**src/rtl/factorization_pkg.sv**
```systemverilog
// rtl/factorization_pkg.sv - shared game states, judgement codes and arbiter FSM type
package factorization_pkg;

  localparam logic [3:0] ST_INIT   = 4'b0001;
  localparam logic [3:0] ST_READY  = 4'b0010;
  localparam logic [3:0] ST_INPUT  = 4'b0100;
  localparam logic [3:0] ST_SHOW   = 4'b1000;

  localparam logic [1:0] J_NONE = 2'b00;
  localparam logic [1:0] J_P1   = 2'b01;
  localparam logic [1:0] J_P2   = 2'b10;
  localparam logic [1:0] J_DRAW = 2'b11;

  typedef enum logic [1:0] {
    ARB_IDLE,
    ARB_CHECK,
    ARB_WINDOW,
    ARB_RESULT
  } arb_state_t;

  // Player index (0 = P1, 1 = P2) to the one-hot code used on JUDG/WRONG_WHO.
  function automatic logic [1:0] player_onehot(input logic p);
    return p ? J_P2 : J_P1;
  endfunction

endpackage

```
**src/rtl/rr_arb2.sv**
```systemverilog
// rtl/rr_arb2.sv - two-way round-robin grant with a pointer that toggles on every grant
module rr_arb2
  import factorization_pkg::*;
(
  input  logic       CLK,
  input  logic       RST,
  input  logic [1:0] req_i,
  input  logic       en_i,
  output logic [1:0] gnt_o
);

  logic ptr_q;
  logic ptr_d;

  // Single requester wins outright; a tie goes to the pointer player.
  always_comb begin
    gnt_o = 2'b00;
    ptr_d = ptr_q;
    if (en_i) begin
      case (req_i)
        2'b01:   gnt_o = 2'b01;
        2'b10:   gnt_o = 2'b10;
        2'b11:   gnt_o = ptr_q ? 2'b10 : 2'b01;
        default: gnt_o = 2'b00;
      endcase
    end
    if (gnt_o != 2'b00) begin
      ptr_d = ~ptr_q;
    end
  end

  // Pointer register; starts on P1.
  always_ff @(posedge CLK) begin
    if (RST) begin
      ptr_q <= 1'b0;
    end else begin
      ptr_q <= ptr_d;
    end
  end

endmodule

```
**src/rtl/answer_arbiter.sv**
```systemverilog
// rtl/answer_arbiter.sv - shares the factor checker between two players, orders checks and judges with a draw window (option: ANSWER_LOCKOUT_EN)
module answer_arbiter
  import factorization_pkg::*;
#(
  parameter int ANS_W    = 8,
  parameter int DRAW_WIN = 16,
  parameter int CHK_TMO  = 255
`ifdef ANSWER_LOCKOUT_EN
  , parameter int LOCK_CYC = 50_000_000
`endif
) (
  input  logic             CLK,
  input  logic             RST,
  input  logic [3:0]       STATE_IN,
  input  logic             REQ1,
  input  logic [ANS_W-1:0] ANS1,
  input  logic             REQ2,
  input  logic [ANS_W-1:0] ANS2,
  output logic             CHK_START,
  output logic [ANS_W-1:0] CHK_ANS,
  input  logic             CHK_DONE,
  input  logic             CHK_OK,
  output logic             BUSY,
  output logic [1:0]       JUDG,
  output logic             WRONG,
  output logic [1:0]       WRONG_WHO
);

  localparam int TMO_W = $clog2(CHK_TMO + 1);
  localparam int WIN_W = $clog2(DRAW_WIN + 1);

  arb_state_t       st_q, st_d;
  logic             from_win_q, from_win_d;
  logic             cur_q, cur_d;
  logic [1:0]       pend_q, pend_d;
  logic [1:0]       corr_q, corr_d;
  logic [ANS_W-1:0] ans1_q, ans1_d;
  logic [ANS_W-1:0] ans2_q, ans2_d;
  logic [ANS_W-1:0] chk_ans_q, chk_ans_d;
  logic             chk_start_q, chk_start_d;
  logic [TMO_W-1:0] tmo_q, tmo_d;
  logic [WIN_W-1:0] win_q, win_d;
  logic [1:0]       judg_q, judg_d;
  logic             wrong_q, wrong_d;
  logic [1:0]       wrong_who_q, wrong_who_d;

  logic             in_input;
  logic [1:0]       cap;
  logic [1:0]       locked;
  logic [1:0]       gnt;
  logic             expired;
  logic             grant_en;
  logic             res_valid;
  logic             res_ok;
  logic             wrong_ev;

  assign in_input  = (STATE_IN == ST_INPUT);
  assign cap       = {REQ2, REQ1} & ~pend_q & ~corr_q & ~locked
                   & {2{in_input && (st_q != ARB_RESULT)}};
  assign expired   = (win_q == WIN_W'(DRAW_WIN));
  assign grant_en  = in_input && ((st_q == ARB_IDLE) || ((st_q == ARB_WINDOW) && !expired));
  // A timeout is treated exactly like a CHK_DONE with CHK_OK low.
  assign res_valid = (st_q == ARB_CHECK) && (CHK_DONE || (tmo_q == TMO_W'(CHK_TMO)));
  assign res_ok    = res_valid && CHK_DONE && CHK_OK;
  assign wrong_ev  = in_input && res_valid && !res_ok;

  // Requests include a submission captured this very cycle so a REQ in IDLE starts the checker next cycle.
  rr_arb2 u_rr (
    .CLK   (CLK),
    .RST   (RST),
    .req_i (pend_q | cap),
    .en_i  (grant_en),
    .gnt_o (gnt)
  );

`ifdef ANSWER_LOCKOUT_EN
  localparam int LK_W = $clog2(LOCK_CYC + 1);

  logic [1:0][LK_W-1:0] lock_q, lock_d;

  // Per-player lockout counters, loaded on WRONG and counting down to zero.
  always_comb begin
    lock_d = lock_q;
    for (int i = 0; i < 2; i++) begin
      if (lock_q[i] != '0) begin
        lock_d[i] = lock_q[i] - 1'b1;
      end
    end
    if (wrong_ev) begin
      lock_d[cur_q] = LK_W'(LOCK_CYC);
    end
    if (!in_input) begin
      lock_d = '0;
    end
  end

  // Lockout counter registers.
  always_ff @(posedge CLK) begin
    if (RST) begin
      lock_q <= '0;
    end else begin
      lock_q <= lock_d;
    end
  end

  assign locked = {lock_q[1] != '0, lock_q[0] != '0};
`else
  assign locked = 2'b00;
`endif

  // Next-state: capture, grant, check result handling, draw window and leave-INPUT clear.
  always_comb begin
    st_d        = st_q;
    from_win_d  = from_win_q;
    cur_d       = cur_q;
    pend_d      = pend_q | cap;
    corr_d      = corr_q;
    ans1_d      = cap[0] ? ANS1 : ans1_q;
    ans2_d      = cap[1] ? ANS2 : ans2_q;
    chk_ans_d   = chk_ans_q;
    chk_start_d = 1'b0;
    tmo_d       = tmo_q;
    win_d       = win_q;
    judg_d      = judg_q;
    wrong_d     = 1'b0;
    wrong_who_d = wrong_who_q;

    if ((st_q == ARB_CHECK) && (tmo_q != TMO_W'(CHK_TMO))) begin
      tmo_d = tmo_q + 1'b1;
    end
    // The draw window keeps running while the other player's check is in flight.
    if (((st_q == ARB_WINDOW) || ((st_q == ARB_CHECK) && from_win_q)) && !expired) begin
      win_d = win_q + 1'b1;
    end

    case (st_q)
      ARB_IDLE, ARB_WINDOW: begin
        if ((st_q == ARB_WINDOW) && expired) begin
          judg_d = corr_q;
          st_d   = ARB_RESULT;
        end else if (gnt != 2'b00) begin
          st_d        = ARB_CHECK;
          from_win_d  = (st_q == ARB_WINDOW);
          cur_d       = gnt[1];
          chk_start_d = 1'b1;
          chk_ans_d   = gnt[1] ? ans2_d : ans1_d;
          tmo_d       = '0;
        end
      end
      ARB_CHECK: begin
        if (res_valid) begin
          pend_d[cur_q] = 1'b0;
          if (res_ok) begin
            corr_d[cur_q] = 1'b1;
          end else begin
            wrong_d     = 1'b1;
            wrong_who_d = player_onehot(cur_q);
          end
          if (from_win_q) begin
            if (res_ok && !expired) begin
              judg_d = J_DRAW;
              st_d   = ARB_RESULT;
            end else if (expired) begin
              judg_d = corr_q;
              st_d   = ARB_RESULT;
            end else begin
              st_d = ARB_WINDOW;
            end
          end else if (res_ok) begin
            st_d  = ARB_WINDOW;
            win_d = '0;
          end else begin
            st_d = ARB_IDLE;
          end
        end
      end
      default: begin
      end
    endcase

    // Leaving INPUT abandons everything except the round-robin pointer.
    if (!in_input) begin
      st_d        = ARB_IDLE;
      from_win_d  = 1'b0;
      pend_d      = 2'b00;
      corr_d      = 2'b00;
      chk_start_d = 1'b0;
      tmo_d       = '0;
      win_d       = '0;
      judg_d      = J_NONE;
      wrong_d     = 1'b0;
    end
  end

  // State and output registers.
  always_ff @(posedge CLK) begin
    if (RST) begin
      st_q        <= ARB_IDLE;
      from_win_q  <= 1'b0;
      cur_q       <= 1'b0;
      pend_q      <= 2'b00;
      corr_q      <= 2'b00;
      ans1_q      <= '0;
      ans2_q      <= '0;
      chk_ans_q   <= '0;
      chk_start_q <= 1'b0;
      tmo_q       <= '0;
      win_q       <= '0;
      judg_q      <= J_NONE;
      wrong_q     <= 1'b0;
      wrong_who_q <= 2'b00;
    end else begin
      st_q        <= st_d;
      from_win_q  <= from_win_d;
      cur_q       <= cur_d;
      pend_q      <= pend_d;
      corr_q      <= corr_d;
      ans1_q      <= ans1_d;
      ans2_q      <= ans2_d;
      chk_ans_q   <= chk_ans_d;
      chk_start_q <= chk_start_d;
      tmo_q       <= tmo_d;
      win_q       <= win_d;
      judg_q      <= judg_d;
      wrong_q     <= wrong_d;
      wrong_who_q <= wrong_who_d;
    end
  end

  assign CHK_START = chk_start_q;
  assign CHK_ANS   = chk_ans_q;
  assign BUSY      = (st_q == ARB_CHECK);
  assign JUDG      = judg_q;
  assign WRONG     = wrong_q;
  assign WRONG_WHO = wrong_who_q;

endmodule
```
**config.mk**
```make
export PLATFORM = asap7
export DESIGN_NAME = answer_arbiter
export DESIGN_NICKNAME = d
export VERILOG_FILES = /design/src/rtl/factorization_pkg.sv /design/src/rtl/rr_arb2.sv /design/src/rtl/answer_arbiter.sv
export SDC_FILE = /design/constraint.sdc
export NUM_CORES = 1
export LEC_CHECK = 0
export BUFFER_PORTS_ARGS = -buffer_cell BUFx2_ASAP7_75t_R
export CORE_MARGIN = 1
export CORE_UTILIZATION = 40
export CORNER = TC
export DETAILED_ROUTE_END_ITERATION = 8
export PLACE_DENSITY = 0.67
export SLEW_MARGIN = 25
export SYNTH_ARGS = -nofsm -noshare
export SYNTH_HDL_FRONTEND = slang
export SYNTH_SLANG_ARGS = --single-unit
```
**constraint.sdc**
```tcl
# times in ps, capacitances in fF
create_clock -name CLK -period 350 [get_ports CLK]
set_input_delay 17.5 -clock CLK [delete_from_list [all_inputs] [get_ports CLK]]
set_output_delay 17.5 -clock CLK [all_outputs]
set_load 10 [all_outputs]
```
==> flow_results.xml, run 1 <==
<?xml version="1.0" encoding="UTF-8"?>
<metrics>
  <group name="status">
    <metric name="status" unit="">finished clean</metric>
  </group>
  <group name="critical_path">
    <metric name="worstPathMaxFanout" unit="">16</metric>
    <metric name="r2r_start" unit="">st_q[0]$_SDFFE_PP0P_</metric>
    <metric name="timing.critical_path.from_type" unit="">flip-flop</metric>
    <metric name="critPathMaxStageDelay" unit="ps">87</metric>
    <metric name="worstPathRequired" unit="ps">397</metric>
    <metric name="setup_crit_start" unit="">st_q[0]$_SDFFE_PP0P_</metric>
    <metric name="timing.critical_path.arrival" unit="ps">349</metric>
    <metric name="crit_end_element" unit="">flip-flop</metric>
    <metric name="reg2reg_to" unit="">CHK_ANS[6]$_SDFFE_PP0P_</metric>
    <metric name="endpoint" unit="">CHK_ANS[6]$_SDFFE_PP0P_</metric>
    <metric name="critical-path-slowest-cell" unit="">DFFHQNx1</metric>
    <metric name="logic_depth_of_the_worst_register_to_register_path" unit="">5</metric>
    <metric name="worst-setup-path-type" unit="">flip-flop to flip-flop</metric>
    <metric name="timing.critical_path.cells" unit="">OA211x2, AND5x2, AND2x2, OR4x1, AND4x2</metric>
    <metric name="r2r_setup_slack" unit="ps">48</metric>
  </group>
  <group name="yosys">
    <metric name="netlist_top_cells_area" unit="">DFFHQNx1 (39%), AND2x2 (5.1%), NOR2x1 (4.9%)</metric>
    <metric name="synth.cells.most_frequent" unit="">DFFHQNx1 (52), INVx1 (27), AND2x2 (23)</metric>
    <metric name="synth_fp_nets" unit="">315</metric>
    <metric name="synth_area_leader_cell" unit="">DFFHQNx1</metric>
    <metric name="synth_top_area_share" unit="%">38.7</metric>
    <metric name="synth.avg_cell_area" unit="um^2">0.136</metric>
    <metric name="synth-seq-area-share" unit="%">38.7</metric>
    <metric name="post_synth_inst_count" unit="">289</metric>
    <metric name="synthMostInstantiatedCell" unit="">DFFHQNx1</metric>
    <metric name="post_synth_instance_area" unit="um^2">39.2</metric>
    <metric name="dominant_synthesized_flop_cell" unit="">DFFHQNx1</metric>
    <metric name="netlist-cell-type-count" unit="">32</metric>
    <metric name="yosys_warnings" unit="">1</metric>
    <metric name="ffs_latches_synth" unit="">52</metric>
    <metric name="synthArstFlopShare" unit="%">0</metric>
  </group>
  <group name="final_layout">
    <metric name="drive_above_1_share" unit="%">41.5</metric>
    <metric name="num-nets-final" unit="">382</metric>
    <metric name="num_antenna_cells" unit="">0</metric>
    <metric name="synthToLayoutAreaGrowth" unit="%">19.2</metric>
    <metric name="fillerInstances" unit="">481</metric>
    <metric name="finalInstanceArea" unit="um^2">46.7</metric>
  </group>
  <group name="pwr">
    <metric name="pwr-share-comb" unit="%">7.9</metric>
    <metric name="p_int" unit="mW">0.245</metric>
    <metric name="p_per_cell_area" unit="mW/mm^2">6830</metric>
    <metric name="register_share_of_total_power" unit="%">55.3</metric>
    <metric name="switching_share" unit="%">23.1</metric>
    <metric name="pwr-share-clk" unit="%">36.8</metric>
    <metric name="p_sw" unit="mW">0.0737</metric>
    <metric name="static_leakage" unit="nW">41.7</metric>
    <metric name="vdd_ir_drop_max" unit="mV">2.65</metric>
  </group>
  <group name="clocking">
    <metric name="maximum_level_of_the_cts_h_tree" unit="">2</metric>
    <metric name="cts_buffers" unit="">5</metric>
    <metric name="clockRootBuffer" unit="">BUFx2</metric>
    <metric name="cts_repair_resize_count" unit="">0</metric>
    <metric name="clock_sinks" unit="">52</metric>
    <metric name="clockBufferDepth" unit="">2</metric>
    <metric name="cts.reportedPaths.clkPinSlew" unit="ps">54</metric>
    <metric name="clock_tree_from_tritoncts" unit="">built</metric>
    <metric name="clock_latency" unit="ps">62</metric>
  </group>
  <group name="sta">
    <metric name="maxSlewViolCount" unit="">0</metric>
    <metric name="headroom_to_the_max_slew_limit" unit="%">61.5</metric>
    <metric name="setup_total_negative_slack" unit="ps">0</metric>
    <metric name="timing_worst_slew_pin_value" unit="ps">123</metric>
    <metric name="report.final.setup_viol" unit="">0</metric>
    <metric name="clock-skew-final" unit="ps">9.00</metric>
    <metric name="maxClockFrequency" unit="MHz">3310</metric>
    <metric name="report.final.hold_viol_count" unit="">0</metric>
    <metric name="period_share" unit="%">86.2</metric>
    <metric name="fin_crit_period" unit="ps">302</metric>
    <metric name="grt_setup_unrepaired" unit="">false</metric>
  </group>
  <group name="drt">
    <metric name="ant_nets" unit="">0</metric>
    <metric name="routed_wire_length_per_instance" unit="um">1.71</metric>
    <metric name="drt_first_iter_violations" unit="">121</metric>
    <metric name="drt_pass1_iterations" unit="">2</metric>
    <metric name="vias" unit="">2862</metric>
    <metric name="drt-total-wl" unit="um">735</metric>
    <metric name="route.detailed.drc" unit="">0</metric>
    <metric name="vias_per_cell" unit="">6.67</metric>
  </group>
  <group name="placement">
    <metric name="place_hpwl" unit="um">537</metric>
    <metric name="detailed_place.area" unit="um^2">43.3</metric>
    <metric name="buffer_ports.inserted" unit="">40</metric>
    <metric name="gp_routability_congestion" unit="">0.545</metric>
  </group>
  <group name="worst_hold_path">
    <metric name="hold_path_class" unit="">primary input to flip-flop</metric>
  </group>
  <group name="floorplan">
    <metric name="floorplan.die.height" unit="um">11.9</metric>
    <metric name="initial_utilization" unit="%">41.0</metric>
    <metric name="die_w" unit="um">11.9</metric>
    <metric name="fp.dieArea" unit="um^2">141</metric>
    <metric name="rows" unit="">36</metric>
    <metric name="placeableCoreArea" unit="um^2">95.5</metric>
    <metric name="pin_count" unit="">41</metric>
  </group>
  <group name="global_routing">
    <metric name="vias_in_the_first_global_route" unit="">2720</metric>
    <metric name="grt_max_degree" unit="">20</metric>
    <metric name="global_route_usage_over_all_layers" unit="%">6.64</metric>
    <metric name="first_pass_grt_wire_length" unit="um">1220</metric>
    <metric name="grt.overflow.total" unit="">0</metric>
  </group>
  <group name="job">
    <metric name="max-cap-violations" unit="">0</metric>
  </group>
</metrics>
routing by layer:
| metal | part of all wire [%] | vias up | GRT usage (%) | wire (um) |
|---|---|---|---|---|
| M1 | - | 1157 | - | - |
| M2 | 44 | 1537 | 16.3 | 324 |
| M3 | 45 | 142 | 12.4 | 329 |
| M4 | 7.6 | 26 | 1.91 | 56 |
| M5 | 3.3 | 0 | 1.92 | 24 |
| M6 | 0 | 0 | 0 | 0 |
| M7 | 0 | - | 0 | 0 |
placed cells by master, fill, tap and decap left out:
master	synthesis	final
BUFx24	0	1
OA211x2	7	7
AND2x2	23	23
CKINVDCx5p33	0	1
AO21x1	15	15
AOI21x1	5	5
OR3x1	11	11
BUFx2	7	74
BUFx10	0	1
AO221x1	1	1
BUFx3	2	4
AOI221x1	5	5
INVx1	27	27
AND5x2	1	1
OR4x1	13	13
OAI21x1	12	12
NAND2x1	16	16
OA31x2	1	1
OA21x2	12	12
NAND2x2	1	1
OR4x2	1	1
NOR2x1	22	22
AO31x2	1	1
XOR2x2	3	3
AND4x1	3	3
NAND3x1	4	4
DFFHQNx1	52	52
XNOR2x2	1	1
NOR3x1	1	1
AOI211x1	10	10
AND3x1	9	9
AND4x2	13	13
OR2x2	3	3
OR5x1	3	3
kinds of logic after synthesis:
kind of cell | count (synthesis) | synth area share (%)
compound gates | 69 | 22.2
simple gates | 124 | 31.2
flops | 52 | 38.7
buf+inv | 40 | 6.25
xor+xnor | 4 | 1.64
power by group through the flow:
stage	clock, mW	combinational (mW)	sequential (mW)
after floorplan	0	0.0130	0.185
after global placement	0	0.0197	0.185
after detailed placement	0	0.0197	0.185
after CTS	0.119	0.0251	0.176
after global routing	0.124	0.0266	0.177
final	0.117	0.0251	0.176
flip-flops by register name, summed over array words and instances (netlist names):
signal / count
u_rr.ptr_q: 1
cur_q: 1
win_q: 5
ans2_q: 8
JUDG: 2
WRONG: 1
pend_q: 2
WRONG_WHO: 2
CHK_ANS: 8
st_q: 2
tmo_q: 8
CHK_START: 1
ans1_q: 8
from_win_q: 1
corr_q: 2
how the worst min path moves through the flow:
| stage | from | endpoint | slack (ps) | depth (start not counted) |
|---|---|---|---|---|
| after global placement | ANS1[5] | ans1_q[5]$_SDFF_PP0_ | 51 | 3 |
| after global routing | ANS2[3] | ans2_q[3]$_SDFF_PP0_ | 3 | 4 |
| final | ANS2[5] | ans2_q[5]$_SDFF_PP0_ | 5 | 4 |
| after detailed placement | ANS1[5] | ans1_q[5]$_SDFF_PP0_ | 52 | 3 |
| after CTS | ANS2[5] | ans2_q[5]$_SDFF_PP0_ | 5 | 4 |
| after floorplan | ANS1[0] | ans1_q[0]$_SDFF_PP0_ | 32 | 2 |
what timing repair did:
action	CTS	global route
endpoints found under the hold margin	29	0
setup buffers	0	0
hold buffers	29	0
per-stage QoR:
step	hold WS (ps)	cells	worst slack, ps	total power, mW	utilization (%)
3_5_place_dp	52.2	392	54.2	0.204	45.3
6_report	4.70	429	48.3	0.319	48.9
5_1_grt	2.95	429	39.0	0.327	48.9
2_1_floorplan	32.0	289	79.5	0.198	-
3_3_place_gp	51.5	392	55.4	0.204	45.3
4_1_cts	5.14	429	48.1	0.321	48.9
layout make-up:
class / instances / area (um^2) / share of cell area (%)
multi-input cells: 197 / 21.5 / 46.1
flip-flops and latches: 52 / 15.2 / 32.5
repair buffers: 73 / 5.38 / 11.5
well taps: 72 / 2.10 / 4.50
inverters: 27 / 1.18 / 2.53
clock buffers: 7 / 1.01 / 2.15
clock inverters: 1 / 0.321 / 0.687
worst max-delay path: cells and delay by family, from the launching register on:
kind            cells  cell delay [ps]
flops               1               87
compound gates      1               44
simple gates        4              156
Note: power is estimated with default switching activity, not from simulation.
==> run 2, diff against run 1 <==
--- a/config.mk
+++ b/config.mk
@@ -5,12 +5,15 @@
 export SDC_FILE = /design/constraint.sdc
 export NUM_CORES = 1
 export LEC_CHECK = 0
+export ABC_AREA = 1
 export BUFFER_PORTS_ARGS = -buffer_cell BUFx2_ASAP7_75t_R
+export CELL_PAD_IN_SITES_DETAIL_PLACEMENT = 0
+export CELL_PAD_IN_SITES_GLOBAL_PLACEMENT = 1
 export CORE_MARGIN = 1
 export CORE_UTILIZATION = 40
 export CORNER = TC
 export DETAILED_ROUTE_END_ITERATION = 8
-export PLACE_DENSITY = 0.67
+export PLACE_DENSITY = 0.79
 export SLEW_MARGIN = 25
 export SYNTH_ARGS = -nofsm -noshare
 export SYNTH_HDL_FRONTEND = slang
==> flow_results.xml, run 2 <==
<?xml version="1.0" encoding="UTF-8"?>
<metrics>
  <group name="yosys">
    <metric name="synth-seq-area-share" unit="%">38.7</metric>
    <metric name="synth_fp_nets" unit="">334</metric>
    <metric name="netlist_top_cells_area" unit="">DFFHQNx1 (39%), NOR2x1 (8.5%), AOI21x1 (8.3%)</metric>
    <metric name="yosys_warnings" unit="">1</metric>
    <metric name="netlist-cell-type-count" unit="">29</metric>
    <metric name="post_synth_inst_count" unit="">308</metric>
    <metric name="dominant_synthesized_flop_cell" unit="">DFFHQNx1</metric>
    <metric name="synthMostInstantiatedCell" unit="">DFFHQNx1</metric>
    <metric name="ffs_latches_synth" unit="">52</metric>
    <metric name="synth.cells.most_frequent" unit="">DFFHQNx1 (52), INVx1 (43), NOR2x1 (38)</metric>
    <metric name="synthArstFlopShare" unit="%">0</metric>
    <metric name="synth_area_leader_cell" unit="">DFFHQNx1</metric>
    <metric name="post_synth_instance_area" unit="um^2">39.2</metric>
    <metric name="synth_top_area_share" unit="%">38.7</metric>
    <metric name="synth.avg_cell_area" unit="um^2">0.127</metric>
  </group>
  <group name="pwr">
    <metric name="post-layout-total-power" unit="mW">0.279</metric>
    <metric name="static_leakage" unit="nW">41.4</metric>
    <metric name="p_per_cell_area" unit="mW/mm^2">6100</metric>
    <metric name="vdd_ir_drop_max" unit="mV">1.82</metric>
  </group>
  <group name="sta">
    <metric name="report.final.setup_viol" unit="">0</metric>
    <metric name="headroom_to_the_max_slew_limit" unit="%">73.1</metric>
    <metric name="report.final.hold_viol_count" unit="">0</metric>
    <metric name="hold_slack" unit="ps">3.62</metric>
    <metric name="maxSlewViolCount" unit="">0</metric>
    <metric name="period_share" unit="%">83.8</metric>
    <metric name="clock-skew-final" unit="ps">7.10</metric>
    <metric name="setup_total_negative_slack" unit="ps">0</metric>
    <metric name="grt_setup_unrepaired" unit="">false</metric>
    <metric name="maxClockFrequency" unit="MHz">3410</metric>
    <metric name="timing_worst_slew_pin_value" unit="ps">86.1</metric>
    <metric name="fin_crit_period" unit="ps">293</metric>
  </group>
  <group name="final_layout">
    <metric name="multi_input_comb_area" unit="um^2">20.8</metric>
    <metric name="finalInstanceArea" unit="um^2">45.8</metric>
    <metric name="fillerInstances" unit="">512</metric>
    <metric name="drive_above_1_share" unit="%">32.8</metric>
    <metric name="final_cell_mix" unit="">BUFx2 (65), DFFHQNx1 (52), INVx1 (43), NOR2x1 (38), AOI21x1 (28)</metric>
    <metric name="area.sequential" unit="um^2">15.2</metric>
    <metric name="num_antenna_cells" unit="">0</metric>
    <metric name="most_common_library_cell_in_the_layout_ignoring_fill_and_taps" unit="">BUFx2</metric>
    <metric name="num-nets-final" unit="">397</metric>
    <metric name="synthToLayoutAreaGrowth" unit="%">16.8</metric>
    <metric name="final_cell_count_no_fill" unit="">444</metric>
  </group>
  <group name="clocking">
    <metric name="cts_repair_resize_count" unit="">0</metric>
    <metric name="clock_tree_from_tritoncts" unit="">built</metric>
    <metric name="clockBufferDepth" unit="">2</metric>
    <metric name="clockRootBuffer" unit="">BUFx2</metric>
    <metric name="cts_buffers" unit="">5</metric>
    <metric name="clock_sinks" unit="">52</metric>
    <metric name="cts.reportedPaths.clkPinSlew" unit="ps">47</metric>
    <metric name="clock_latency" unit="ps">60</metric>
    <metric name="maximum_level_of_the_cts_h_tree" unit="">2</metric>
  </group>
  <group name="critical_path">
    <metric name="timing.critical_path.arrival" unit="ps">339</metric>
    <metric name="worstPathMaxFanout" unit="">9</metric>
    <metric name="logic_depth_of_the_worst_register_to_register_path" unit="">9</metric>
    <metric name="timing.critical_path.from_type" unit="">flip-flop</metric>
    <metric name="r2r_setup_slack" unit="ps">57</metric>
    <metric name="critPathMaxStageDelay" unit="ps">77</metric>
    <metric name="reg2reg_to" unit="">CHK_ANS[6]$_SDFFE_PP0P_</metric>
    <metric name="r2r_start" unit="">win_q[2]$_SDFF_PP0_</metric>
    <metric name="timing.critical_path.cells" unit="">NAND3x1, NOR2x2, AOI21x1, NAND2x2, NOR2x1, NAND2x2, INVx4, NAND2x1, AOI21x1</metric>
    <metric name="critical-path-slowest-cell" unit="">DFFHQNx1</metric>
    <metric name="crit_end_element" unit="">flip-flop</metric>
    <metric name="worst-setup-path-type" unit="">flip-flop to flip-flop</metric>
    <metric name="worstPathRequired" unit="ps">395</metric>
  </group>
  <group name="worst_hold_path">
    <metric name="hold_path_class" unit="">primary input to flip-flop</metric>
    <metric name="worst_hold_path.num_cells" unit="">4</metric>
    <metric name="min_to" unit="">st_q[0]$_SDFFE_PP0P_</metric>
    <metric name="timing.hold.worst.start" unit="">CHK_DONE</metric>
  </group>
  <group name="drt">
    <metric name="vias_per_cell" unit="">5.70</metric>
    <metric name="drt-total-wl" unit="um">631</metric>
    <metric name="route.detailed.drc" unit="">0</metric>
    <metric name="ant_nets" unit="">0</metric>
    <metric name="routed_wire_length_per_instance" unit="um">1.42</metric>
    <metric name="vias" unit="">2532</metric>
    <metric name="drt_first_iter_violations" unit="">38</metric>
    <metric name="drt_pass1_iterations" unit="">3</metric>
  </group>
  <group name="global_routing">
    <metric name="global_route_usage_over_all_layers" unit="%">5.85</metric>
    <metric name="vias_in_the_first_global_route" unit="">2519</metric>
    <metric name="grt.overflow.total" unit="">0</metric>
    <metric name="grt_max_degree" unit="">28</metric>
    <metric name="first_pass_grt_wire_length" unit="um">1080</metric>
  </group>
  <group name="floorplan">
    <metric name="rows" unit="">36</metric>
    <metric name="placeableCoreArea" unit="um^2">95.5</metric>
    <metric name="pin_count" unit="">41</metric>
    <metric name="floorplan.die.height" unit="um">11.9</metric>
    <metric name="initial_utilization" unit="%">41.0</metric>
    <metric name="die_w" unit="um">11.9</metric>
    <metric name="fp.dieArea" unit="um^2">142</metric>
  </group>
  <group name="placement">
    <metric name="place_hpwl" unit="um">495</metric>
    <metric name="gp_routability_congestion" unit="">0.533</metric>
    <metric name="numPlacedInstances" unit="">416</metric>
    <metric name="buffer_ports.inserted" unit="">40</metric>
    <metric name="detailed_place.area" unit="um^2">43.7</metric>
  </group>
  <group name="job">
    <metric name="max-cap-violations" unit="">0</metric>
  </group>
  <group name="status">
    <metric name="status" unit="">finished clean</metric>
  </group>
</metrics>
==> run 2: cell count changes after synthesis, moves of 10 or more <==
cell	before	now
AND4x2	13	2
AO21x1	15	25
AOI21x1	5	28
INVx1	27	43
NOR2x1	22	38
OR4x1	13	0
==> run 2: power by group <==
| group | switching [mW] | leakage [nW] | internal, mW |
|---|---|---|---|
| combinational | 0.0113 | 29.3 | 0.0104 |
| sequential | 0.000365 | 11.4 | 0.175 |
| clock | 0.0590 | 0.682 | 0.0230 |
==> run 2: cell families after synthesis <==
kind of cell | after synthesis | synth area share, %
xor+xnor | 4 | 1.64
flops | 52 | 38.7
compound gates | 78 | 21.9
buf+inv | 58 | 8.22
simple gates | 116 | 29.5
==> run 2: per-layer routing <==
layer	part of all wire [%]	vias to the layer above	wire length, um	track usage, %
M1	-	1096	-	-
M2	45	1336	283	13.8
M3	45	68	281	10.8
M4	5.9	32	37	1.79
M5	4.6	0	29	2.37
M6	0	0	0	0
M7	0	-	0	0
==> run 2: final cells by class <==
class                           instances  area share [%]
Sequential cell                        52            33.1
Tap cell                               72            4.59
Clock buffer                            6            1.05
Timing Repair Buffer                   63            10.1
Inverter                               51            5.29
Multi-Input combinational cell        198            45.4
Clock inverter                          2           0.382
==> run 2: what timing repair did <==
action                     4_1_cts  5_1_grt
setup endpoints to repair        0        0
setup buffers                    0        0
hold buffers                    20        0
hold endpoints to repair        26        0
==> run 2: through the flow <==
stage / util (%) / worst slack, ps
after global placement: 45.7 / 68.1
after detailed placement: 45.7 / 62.2
after global routing: 47.9 / 41.2
after CTS: 47.9 / 55.9
final: 47.9 / 56.5
after floorplan: - / 74.3
==> run 2: worst max-delay path by stage <==
stage / startpoint / to / slack, ps
finish: win_q[2]$_SDFF_PP0_ / CHK_ANS[6]$_SDFFE_PP0P_ / 57
global route: win_q[2]$_SDFF_PP0_ / CHK_ANS[4]$_SDFFE_PP0P_ / 41
CTS: win_q[2]$_SDFF_PP0_ / CHK_ANS[6]$_SDFFE_PP0P_ / 56
detailed placement: win_q[2]$_SDFF_PP0_ / CHK_ANS[6]$_SDFFE_PP0P_ / 62
global placement: win_q[2]$_SDFF_PP0_ / CHK_ANS[1]$_SDFFE_PP0P_ / 68
floorplan: st_q[0]$_SDFFE_PP0P_ / tmo_q[5]$_SDFF_PP0_ / 74
==> run 2: critical path: cells and delay by family (launching register included) <==
| family | cells | cell delay [ps] |
|---|---|---|
| and+or+nand+nor | 6 | 135 |
| AOI/OAI and AO/OA | 2 | 40 |
| DFF | 1 | 77 |
| buffers and inverters | 1 | 26 |
